### config.mk
export PLATFORM = ihp-sg13g2
export DESIGN_NAME = instruction_loader
export DESIGN_NICKNAME = d
export VERILOG_FILES = /design/src/rtl/instruction_loader.sv
export SDC_FILE = /design/constraint.sdc
export NUM_CORES = 1
export LEC_CHECK = 0
export BUFFER_PORTS_ARGS = -buffer_cell sg13g2_buf_2
export CORE_ASPECT_RATIO = 0.9
export CORE_MARGIN = 25
export CORE_UTILIZATION = 30
export CTS_CLUSTER_DIAMETER = 200
export DETAILED_ROUTE_END_ITERATION = 10
export PLACE_DENSITY = 0.5
export REMOVE_ABC_BUFFERS = 1
export SETUP_SLACK_MARGIN = 0.5
export SLEW_MARGIN = 10
export SYNTH_ARGS = -nofsm -noshare
export SYNTH_HDL_FRONTEND = slang
export SYNTH_SLANG_ARGS = --single-unit
### constraint.sdc
create_clock -name clock -period 2.17 [get_ports clock]
set_clock_uncertainty 0.2 [all_clocks]
set_input_delay 0.1085 -clock clock [delete_from_list [all_inputs] [get_ports clock]]
set_output_delay 0.1085 -clock clock [all_outputs]
set_load 0.005 [all_outputs]
### src/rtl/instruction_loader.sv
// rtl/instruction_loader.sv - boot loader: byte stream to 32-bit imem writes with XOR checksum gate
module instruction_loader #(
    parameter int MAX_WORDS  = 256,
    parameter int ADDR_WIDTH = 64
) (
    input  logic                  clock,
    input  logic                  reset,
    input  logic [7:0]            rx_data,
    input  logic                  rx_valid,
    output logic                  rx_ready,
    output logic                  imem_write,
    output logic [ADDR_WIDTH-1:0] imem_address,
    output logic [31:0]           imem_write_data,
    output logic                  cpu_reset,
    output logic                  done,
    output logic                  error
);

    typedef enum logic [2:0] {COUNT_LO, COUNT_HI, DATA, CHECK, DONE, ERROR} state_t;

    localparam logic [16:0] MAX_COUNT = 17'(MAX_WORDS);

    state_t      state;
    logic [7:0]  count_lo;
    logic [15:0] word_count;
    logic [15:0] word_index;
    logic [1:0]  byte_sel;
    logic [23:0] partial;
    logic [7:0]  checksum;
    logic        transfer;
    logic [15:0] header_count;

    assign transfer     = rx_valid && rx_ready;
    assign header_count = {rx_data, count_lo};

    always_ff @(posedge clock) begin
        if (reset) begin
            state           <= COUNT_LO;
            rx_ready        <= 1'b1;
            imem_write      <= 1'b0;
            imem_address    <= '0;
            imem_write_data <= '0;
            cpu_reset       <= 1'b1;
            done            <= 1'b0;
            error           <= 1'b0;
            count_lo        <= '0;
            word_count      <= '0;
            word_index      <= '0;
            byte_sel        <= '0;
            partial         <= '0;
            checksum        <= '0;
        end else begin
            imem_write <= 1'b0;
            if (transfer) begin
                case (state)
                    COUNT_LO: begin
                        count_lo <= rx_data;
                        state    <= COUNT_HI;
                    end
                    COUNT_HI: begin
                        word_count <= header_count;
                        if ({1'b0, header_count} > MAX_COUNT) begin
                            state    <= ERROR;
                            rx_ready <= 1'b0;
                            error    <= 1'b1;
                        end else if (header_count == 16'd0) begin
                            state <= CHECK;
                        end else begin
                            state <= DATA;
                        end
                    end
                    DATA: begin
                        checksum <= checksum ^ rx_data;
                        byte_sel <= byte_sel + 2'd1;
                        // Bytes shift in from the top so the oldest lands in [7:0]
                        if (byte_sel == 2'd3) begin
                            imem_write      <= 1'b1;
                            imem_address    <= ADDR_WIDTH'({word_index, 2'b00});
                            imem_write_data <= {rx_data, partial};
                            word_index      <= word_index + 16'd1;
                            if (word_index == word_count - 16'd1) begin
                                state <= CHECK;
                            end
                        end else begin
                            partial <= {rx_data, partial[23:8]};
                        end
                    end
                    CHECK: begin
                        rx_ready <= 1'b0;
                        if (rx_data == checksum) begin
                            state     <= DONE;
                            done      <= 1'b1;
                            cpu_reset <= 1'b0;
                        end else begin
                            state <= ERROR;
                            error <= 1'b1;
                        end
                    end
                    default: ;
                endcase
            end
        end
    end

endmodule

==> results of run 1 <==
worst max-delay path, delay by kind of cell, from the launching register on:
family	cells	cell delay (ps)
flip-flops	1	200
AND/OR/NAND/NOR	5	760
AO/OA/AOI/OAI	2	190
buffers and inverters	2	200
per-layer routing:
| layer | part of all wire, % | GRT usage, % |
|---|---|---|
| Metal5 | 0 | 0 |
| Metal3 | 46 | 8.82 |
| Metal2 | 54 | 11.9 |
| Metal4 | 0.24 | 0 |
cell families after synthesis:
family / share of synthesized area, %
compound gates: 8.34
xor+xnor: 5.82
buf+inv: 7.26
flops: 54.3
mux: 2.48
other cells: 0.124
simple gates: 21.7
cell usage after synthesis, drive strengths merged (3+ instances only):
cell    number  area, sq um
nand2b       4         36.3
xor2        24          348
and2         3         27.2
buf        102          807
nor3         7         63.5
a21o         3         38.1
o21ai        5         45.4
nand3b       3         38.1
a21oi       93          844
mux2        16          290
nor2        44          319
inv          8         43.5
nor2b       15          136
nand4        6         65.3
dfrbpq     130         6370
nor4        12          152
nand3       10         90.7
nand2      203         1470
xnor2       23          334
or3          3         39.9
and3         3         38.1
repair_timing:
action	4_1_cts	5_1_grt
setup buffers	8	12
hold endpoints to repair	61	0
endpoints found under the setup margin	19	61
gates resized for setup	4	27
pin swaps	6	12
hold buffers	10	0
state kept, by name, indices dropped and copies added, names as in the netlist, 2 cells and up:
signal           cells
byte_sel             2
checksum             8
count_lo             8
imem_address        16
imem_write_data     32
partial             24
state                3
word_count          16
word_index          16
power groups by stage:
stage	Sequential, mW	Combinational, mW	Clock (mW)
after global routing	3.30	0.279	3.25
after floorplan	3.31	0.136	0
after CTS	3.29	0.235	3.12
final	3.30	0.246	3.08
after detailed placement	3.32	0.213	0
after global placement	3.32	0.212	0
per-stage QoR:
stage | area (sq um) | setup WS (ps) | hold slack, ps | utilization [%]
floorplan | 12200 | -543 | -38.8 | -
global placement | 13200 | 363 | 84.1 | 34.2
detailed placement | 13200 | 335 | 89.8 | 34.2
CTS | 14900 | 418 | 82.8 | 38.8
global route | 15100 | 406 | 97.3 | 39.3
finish | 15100 | 496 | 92.5 | 39.3
path summary, 6_finish.rpt:
| check | end | slack, ps |
|---|---|---|
| setup / recovery | state[0] | 500 |
| hold / removal | imem_write_data[0] | 90 |
| setup reg to reg | state[0] | 500 |
| hold reg to reg | imem_write_data[0] | 90 |
cell type report:
class | instances | area share [%]
Sequential cell | 130 | 42.3
Clock buffer | 49 | 9.95
Multi-Input combinational cell | 486 | 30.2
Tie cell | 178 | 8.55
Inverter | 8 | 0.288
Clock inverter | 2 | 0.0720
Timing Repair Buffer | 147 | 8.64
==> flow_metrics.py, run 1 <==
metrics = {
    "outcome": {
        "run_status": "complete, but fails checks",
        "violations": "max-fanout violations",
    },
    "clocking": {
        "cts_tree": "done",
        "clock_path_buffers": 3,
        "htree_levels": 5,
        "cts_sinks": 130,
        "clk_pin_slew_worst_paths_ps": 20,
        "clk-insertion-delay-late_ps": 380,
        "cts_made_buffers": 49,
        "root_buffer": "buf_8",
    },
    "place": {
        "gp_congestion": 0.486,
        "dp.cells": 919,
        "port_buffers": 63,
        "place_hpwl_um": 17500,
    },
    "power_and_ir_drop": {
        "power_frac_clock_pct": 46.5,
        "power.total_mw": 6.62,
        "powerDensity_mw_per_mm2": 438,
        "power.switching_mw": 1.05,
        "pwr-share-comb_pct": 3.7,
        "p_leak_nw": 1520,
        "intPower_mw": 5.57,
        "p_seq_share_pct": 49.8,
        "vdd_drop_max_mv": 11.8,
        "switching_share_pct": 15.9,
    },
    "logic_synthesis": {
        "synth_cell_types": 33,
        "syn_inst": 728,
        "postSynthAreaPerCell_sq_um": 16.1,
        "yosysSeqAreaShare_pct": 54.3,
        "synth-seq-cells": 130,
        "synth_ff_type": "dfrbpq_1",
        "ys_warn_count": 1,
        "netlist_area_sq_mm": 0.0117,
    },
    "layout": {
        "final_layout_size_suffix_gt1_share_pct": 15.1,
        "finalNetCount": 1011,
        "fillerInstances": 2492,
        "final_cells": 1000,
        "layout_common_cells": "nand2_1 (202), tiehi (130), dfrbpq_1 (120), a21oi_1 (93), buf_2 (74)",
        "diodes": 0,
        "area_growth_pct": 28.9,
        "seqCellArea_sq_mm": 0.00639,
        "layout_commonest_cell": "nand2_1",
        "multiInputGateArea_sq_mm": 0.00457,
    },
    "worst_setup_path": {
        "start_kind": "register",
        "critical_path_class": "register to register",
        "crit_arrival_ps": 1720,
        "r2r-start": "word_count[0]",
        "crit_path_max_incr_delay_ps": 210,
        "slowest_stage": "or4_1",
        "rr_worst_depth": 9,
        "worstPathRequired_ps": 2220,
        "crit_start": "word_count[0]",
        "cp-end-kind": "register",
        "cp_cell_sequence": "nor4_2, buf_2, buf_1, and2_2, and4_1, a221oi_1, or4_1, o21ai_1, and3_1",
        "crit_fanout": 5,
    },
    "global_route": {
        "grt.overflow.total": 0,
        "grt.total_usage_pct": 5.10,
        "antenna_found_initial": 0,
        "grt_pass1_vias": 5390,
        "grt_max_degree": 17,
        "grt_pass1_wl_um": 35600,
    },
    "timing": {
        "post-route-min-period_ps": 1670,
        "drv_fanout": 1,
        "rsz0062_at_grt": "true",
        "hold_viol": 0,
        "finalSetupTns_ps": 0,
        "slew_headroom_pct": 86.5,
        "setup_viol": 0,
        "post-route-period-util_pct": 77.2,
        "drv_slew": 0,
        "tightest_slew_ps": 338,
        "fmax_mhz": 597,
    },
    "detailed_routing": {
        "drt_wl_total_um": 23000,
        "wl_metal4_um": 56,
        "wl_metal2_um": 12400,
        "drcViolationCount": 0,
        "vias_per_cell": 4.97,
        "vias": 4969,
        "avgRoutedWirePerCell_um": 23.0,
        "postRouteAntennaNets": 0,
        "drt_first_pass_iters": 4,
        "drtIter0Drc": 136,
        "wl_metal3_um": 10600,
    },
    "worst_hold_path": {
        "min_from": "partial[0]",
        "hold_path.class": "register to register",
        "hold_path_depth": 2,
    },
    "flow_run": {
        "maxCapViolCount": 0,
    },
    "die": {
        "start_util_pct": 30.5,
        "nWellTaps": 0,
        "row_count": 49,
        "die_h_um": 238,
        "num_io_pins": 112,
        "core_sq_mm": 0.0385,
        "die-area_sq_mm": 0.0614,
        "dieWidth_um": 258,
    },
}
Note: power is estimated with default switching activity, not from simulation.
==> inputs of run 2 (changes only) <==
PLACE_DENSITY = 0.52   (was 0.5)
clock period = 1.5 ns   (was 2.17 ns; I/O delays follow)
==> run 2 against run 1 <==
Compared with the run above: the flow finishes with violations (negative hold slack, max-fanout violations, negative setup slack); sequential power is 44% higher; critical path depth is 1 lower; critical endpoint unchanged; cell count is 9.3% higher; highest routed layer unchanged.
==> flow_metrics.py, run 2 (synthesized netlist as in run 1, its figures left out) <==
metrics = {
    "timing": {
        "finalSetupTns_ps": -151,
        "hold_viol": 7,
        "post-route-period-util_pct": 108,
        "post-route-min-period_ps": 1620,
        "holdWs_ps": -188,
        "setup_viol": 2,
        "tightest_slew_ps": 280,
        "fmax_mhz": 618,
        "drv_slew": 0,
        "rsz0062_at_grt": "true",
        "fin_ws_ps": -119,
        "slew_headroom_pct": 88.8,
        "drv_fanout": 1,
    },
    "worst_setup_path": {
        "slowest_stage": "or3_2",
        "cp_cell_sequence": "buf_1, or3_2, mux2_1, mux2_1, nor4_1, nand4_1, o21ai_1, and3_1",
        "crit_fanout": 6,
        "start_kind": "register",
        "crit_buf_inv": 1,
        "crit_arrival_ps": 1670,
        "worstPathRequired_ps": 1550,
        "critical_path_class": "register to register",
        "cpLargestDelayFamily": "simple AND/OR/NAND/NOR gates",
        "crit_top_cell": "mux2_1",
        "cp-end-kind": "register",
        "crit_path_max_incr_delay_ps": 210,
    },
    "layout": {
        "layout_common_cells": "tiehi (130), nand2_2 (122), dfrbpq_1 (115), buf_1 (91), buf_2 (82)",
        "final_util_pct": 46.3,
        "area_growth_pct": 52.0,
        "reg_top3": "imem_write_data: 32 flops, partial: 24 flops",
        "largest_register_ffs": 32,
        "finalNetCount": 1104,
        "layout_commonest_cell": "tiehi",
        "diodes": 0,
        "top_register": "imem_write_data",
        "final_area_sq_mm": 0.0178,
        "fillerInstances": 2303,
        "final_layout_size_suffix_gt1_share_pct": 39.7,
    },
    "detailed_routing": {
        "postRouteAntennaNets": 0,
        "drt_wl_total_um": 25200,
        "drt_first_pass_iters": 4,
        "drcViolationCount": 0,
        "drtIter0Drc": 140,
        "vias_per_cell": 4.82,
        "vias": 5273,
        "avgRoutedWirePerCell_um": 23.0,
    },
    "flow_run": {
        "maxCapViolCount": 0,
    },
    "place": {
        "gp_congestion": 0.479,
        "port_buffers": 63,
        "place_hpwl_um": 18100,
        "place_area_sq_mm": 0.0138,
    },
    "die": {
        "nWellTaps": 0,
        "num_io_pins": 112,
        "core_sq_mm": 0.0385,
        "start_util_pct": 30.5,
        "die_h_um": 238,
        "die-area_sq_mm": 0.0614,
        "row_count": 49,
        "dieWidth_um": 258,
    },
    "clocking": {
        "clock_path_buffers": 3,
        "clk-insertion-delay-late_ps": 380,
        "root_buffer": "buf_8",
        "cts_made_buffers": 49,
        "cts_tree": "done",
        "clk_pin_slew_worst_paths_ps": 20,
        "cts_sinks": 130,
        "htree_levels": 5,
    },
    "power_and_ir_drop": {
        "switching_share_pct": 16.2,
        "pwr-share-comb_pct": 4.8,
        "p_leak_nw": 1410,
        "power.switching_mw": 1.56,
        "powerDensity_mw_per_mm2": 543,
        "power.total_mw": 9.68,
        "power_frac_clock_pct": 46.0,
        "p_seq_share_pct": 49.2,
        "vdd_drop_max_mv": 19.1,
        "intPower_mw": 8.11,
    },
    "outcome": {
        "run_status": "complete, but fails checks",
        "violations": "negative hold slack, max-fanout violations, negative setup slack",
    },
    "worst_hold_path": {
        "hold_path.class": "input pin to register",
    },
    "global_route": {
        "metal3_usage_pct": 9.08,
        "grt_max_degree": 17,
        "grt.overflow.total": 0,
        "antenna_found_initial": 0,
        "use_metal4_pct": 0,
        "grtUsagemetal2_pct": 13.2,
        "grt_pass1_wl_um": 38400,
        "grt_pass1_vias": 5684,
        "busiest_layer": "Metal2",
        "grt.total_usage_pct": 5.45,
    },
}
run 2: cell types whose count changed in the layout (fill, tap and decap cells not counted), moves of 7 or more:
cell     delta
a21oi_2    +81
a21oi_1    -81
buf_16     +11
nand2_2   +121
buf_2       +8
buf_8      +36
buf_1      +30
nor2_1      -7
nand2_1   -121
nor2_2      +7
run 2: repair_timing:
item / CTS / global route
gates resized for setup: 243 / 109
endpoints found under the setup margin: 131 / 147
pin swaps: 53 / 59
hold buffers: 10 / 2
setup buffers: 23 / 26
hold endpoints to repair: 63 / 9
run 2: worst paths after layout:
path / startpoint / endpoint / slack (ps) / cells after the start
max: word_count[0] / state[0] / -120 / 8
min: rx_valid / done / -190 / 4
max reg2reg: word_count[0] / state[0] / -120 / 8
min reg2reg: imem_write_data[22] / imem_write_data[22] / 90 / 2
run 2: area by class of cell:
cell class              instances  area (sq um)  share of cell area, %
flip-flops and latches        130          6400                   35.9
clock buffers                  49          1500                   8.44
inverters                       8          43.5                  0.244
clock inverters                 2          10.9                 0.0611
repair buffers                240          3060                   17.2
tie cells                     178          1290                   7.25
multi-input cells             486          5520                   31.0
run 2: worst register-to-register path, delay by kind of cell, from the launching register on:
family | cells | stage delay, ps
flip-flops | 1 | 180
buffers and inverters | 1 | 130
AO/OA/AOI/OAI | 1 | 130
AND/OR/NAND/NOR | 4 | 640
multiplexers | 2 | 240
run 2: power by group through the flow:
stage	clock, mW	sequential [mW]	combinational, mW
after floorplan	0	4.79	0.197
after global placement	0	4.79	0.357
after detailed placement	0	4.79	0.357
after CTS	4.51	4.76	0.431
after global routing	4.70	4.76	0.516
final	4.45	4.76	0.465
run 2: per-stage QoR:
step	cells	setup WS, ps
after floorplan	802	-1210
after global placement	981	-132
after detailed placement	981	-164
after CTS	1065	-147
after global routing	1093	-249
final	1093	-119
run 2: metal layers:
metal	routed length [um]	up-vias
Metal5	0	-
Metal4	84	0
Metal3	11000	24
Metal2	14100	2263
Metal1	-	2986
==> inputs of run 3 (changes only) <==
ABC_AREA = 1   (was not set)
==> run 3 against run 2 <==
Compared with the run above: the flow still finishes with violations (negative hold slack, max-fanout violations, negative setup slack); maximum frequency down 18%; critical endpoint unchanged; global-route usage shrank 0.29 points; highest routed layer unchanged; non-clock buffer count down 23; clock power about the same; worst setup slack got worse by 360 ps; critical path depth grew 7.
==> flow_metrics.py, run 3 <==
metrics = {
    "worst_setup_path": {
        "worstPathRequired_ps": 1530,
        "crit_fanout": 3,
        "slowest_stage": "dfrbpq_1",
        "cp-end-kind": "register",
        "crit_arrival_ps": 2010,
        "rrSetupSlack_ps": -480,
        "critical_path_class": "register to register",
        "rr_worst_depth": 15,
        "crit_path_max_incr_delay_ps": 180,
        "crit_top_cell": "nand3_1",
        "start_kind": "register",
        "r2r-start": "word_count[1]",
        "reg2reg_to": "state[0]",
        "cp_cell_sequence": "nor2_2, nand4_1, nor3_2, nand3_1, buf_2, nand2_1, xnor2_1, nand3_1, nor2b_1, nand3_1, nor2_2, nand2_2, nand2_1, nand3_1, a21oi_1",
    },
    "timing": {
        "post-route-period-util_pct": 132,
        "drv_fanout": 1,
        "slew_headroom_pct": 91.1,
        "fin_ws_ps": -479,
        "tightest_slew_ps": 223,
        "holdWs_ps": -116,
        "fmax_mhz": 505,
        "hold_viol": 14,
        "post-route-min-period_ps": 1980,
        "rsz0062_at_grt": "true",
        "drv_slew": 0,
        "setup_viol": 12,
    },
    "layout": {
        "final_layout_size_suffix_gt1_share_pct": 21.8,
        "top_register": "imem_write_data",
        "layout_commonest_cell": "tiehi",
        "diodes": 0,
        "finalNetCount": 1108,
        "area_growth_pct": 41.3,
        "largest_register_ffs": 32,
        "final_cells": 1097,
        "layout_common_cells": "tiehi (130), dfrbpq_1 (123), inv_1 (116), o21ai_1 (106), buf_1 (92)",
        "reg_top3": "imem_write_data: 32 flops, partial: 24 flops",
    },
    "logic_synthesis": {
        "postSynthAreaPerCell_sq_um": 15.2,
        "ys_warn_count": 1,
        "synth_area_leaders": "dfrbpq_1 (57%), o21ai_1 (8.5%), nand2_1 (6.3%)",
        "yosysSeqAreaShare_pct": 56.5,
        "ys_top_cells_by_count": "dfrbpq_1 (130), inv_1 (123), o21ai_1 (106), nand2_1 (98), buf_1 (86)",
        "syn_inst": 739,
        "synth_top_area_share_pct": 56.5,
        "synth_ff_type": "dfrbpq_1",
        "netlist_area_sq_mm": 0.0113,
        "synth_area_leader_cell": "dfrbpq_1",
        "synth_cell_types": 28,
        "synth-seq-cells": 130,
        "synth.most_common_cell": "dfrbpq_1",
    },
    "global_route": {
        "grt.total_usage_pct": 5.16,
        "antenna_found_initial": 0,
        "grt.overflow.total": 0,
        "grt_pass1_vias": 5469,
        "grt_pass1_wl_um": 35200,
        "grt_max_degree": 17,
    },
    "die": {
        "core_sq_mm": 0.0369,
        "num_io_pins": 112,
        "dieWidth_um": 254,
        "row_count": 48,
        "die_h_um": 234,
        "nWellTaps": 0,
        "die-area_sq_mm": 0.0595,
        "start_util_pct": 30.5,
    },
    "outcome": {
        "run_status": "complete, but fails checks",
        "violations": "negative hold slack, max-fanout violations, negative setup slack",
    },
    "detailed_routing": {
        "avgRoutedWirePerCell_um": 21.0,
        "drtIter0Drc": 139,
        "vias_per_cell": 4.75,
        "drt_wl_total_um": 23100,
        "postRouteAntennaNets": 0,
        "drt_first_pass_iters": 4,
        "vias": 5206,
        "drcViolationCount": 0,
    },
    "clocking": {
        "clock_path_buffers": 3,
        "root_buffer": "buf_8",
        "cts_made_buffers": 49,
        "cts_sinks": 130,
        "clk-insertion-delay-late_ps": 380,
        "hold_buffers": 9,
        "htree_levels": 5,
        "cts_tree": "done",
        "clk_pin_slew_worst_paths_ps": 20,
    },
    "worst_hold_path": {
        "hold_end": "done",
        "hold_path_depth": 6,
        "min_from": "rx_valid",
        "hold_path.class": "input pin to register",
    },
    "power_and_ir_drop": {
        "powerDensity_mw_per_mm2": 636,
        "power.total_mw": 10.1,
        "vdd_drop_max_mv": 27.6,
        "p_leak_nw": 1400,
    },
    "place": {
        "place_hpwl_um": 16900,
        "port_buffers": 63,
        "dp.cells": 1009,
        "gp_congestion": 0.512,
    },
    "flow_run": {
        "maxCapViolCount": 0,
    },
}
## run 3: cell families (layout without fill, tap and decap cells)
| family | after synthesis | after routing | share of synthesized area [%] |
|---|---|---|---|
| AND/OR/NAND/NOR | 197 | 197 | 14.6 |
| XOR/XNOR | 21 | 21 | 2.71 |
| buffers and inverters | 210 | 392 | 11.5 |
| AO/OA/AOI/OAI | 179 | 179 | 14.5 |
| other | 2 | 178 | 0.129 |
| flip-flops | 130 | 130 | 56.5 |
## run 3: worst max path at each step
| stage | startpoint | endpoint | slack (ps) | cells after the start |
|---|---|---|---|---|
| floorplan | state[1] | imem_address[10] | -740 | 7 |
| global placement | rx_ready | word_index[15] | -450 | 18 |
| detailed placement | rx_ready | word_index[15] | -450 | 18 |
| CTS | rx_ready | word_index[15] | -460 | 18 |
| global route | word_count[2] | state[0] | -630 | 18 |
| finish | word_count[1] | state[0] | -480 | 15 |
## run 3: area by class of cell
cell class,instances,area [sq um]
clock buffer,49,1500
clock inverter,2,10.9
fill,2306,21000
inverter,124,704
multi-input combinational,397,3770
sequential,130,6380
tie,178,1290
timing repair buffer,217,2250
## run 3: through the flow
step / TNS [ps] / util [%] / cell area (sq um) / setup WS, ps
detailed placement: -4320 / 36.4 / 13400 / -453
global route: -5400 / 43.1 / 15900 / -628
CTS: -3520 / 41.8 / 15500 / -463
floorplan: -53600 / - / 11900 / -737
finish: -3490 / 43.1 / 15900 / -479
global placement: -3670 / 36.4 / 13400 / -448
## run 3: what timing repair did
action,in CTS,in global routing
setup buffers,17,11
pin swaps,22,34
resized for setup,49,77
endpoints found under the hold margin,66,10
endpoints found under the setup margin,132,137
cloned,0,0
## run 3: power by group
| part | switching, mW | internal [mW] | total [mW] |
|---|---|---|---|
| combinational | 0.442 | 0.343 | 0.785 |
| clock | 1.28 | 3.16 | 4.44 |
| sequential | 0.0454 | 4.86 | 4.90 |
| total | 1.77 | 8.36 | 10.1 |
## run 3: per-layer routing
metal | part of all wire, % | wire (um) | GRT usage, % | vias up
Metal1 | - | - | - | 2960
Metal3 | 47 | 10800 | 9.09 | 41
Metal5 | 0 | 0 | 0 | -
Metal2 | 52 | 12100 | 11.8 | 2205
Metal4 | 0.68 | 156 | 0.00731 | 0
## run 3: critical path: cells and delay by family, from the launching register on
| family | cells | cell delay (ps) |
|---|---|---|
| buffers and inverters | 1 | 120 |
| DFF | 1 | 180 |
| and+or+nand+nor | 12 | 1170 |
| AOI/OAI and AO/OA | 1 | 100 |
| xor gates and xnor gates | 1 | 90 |
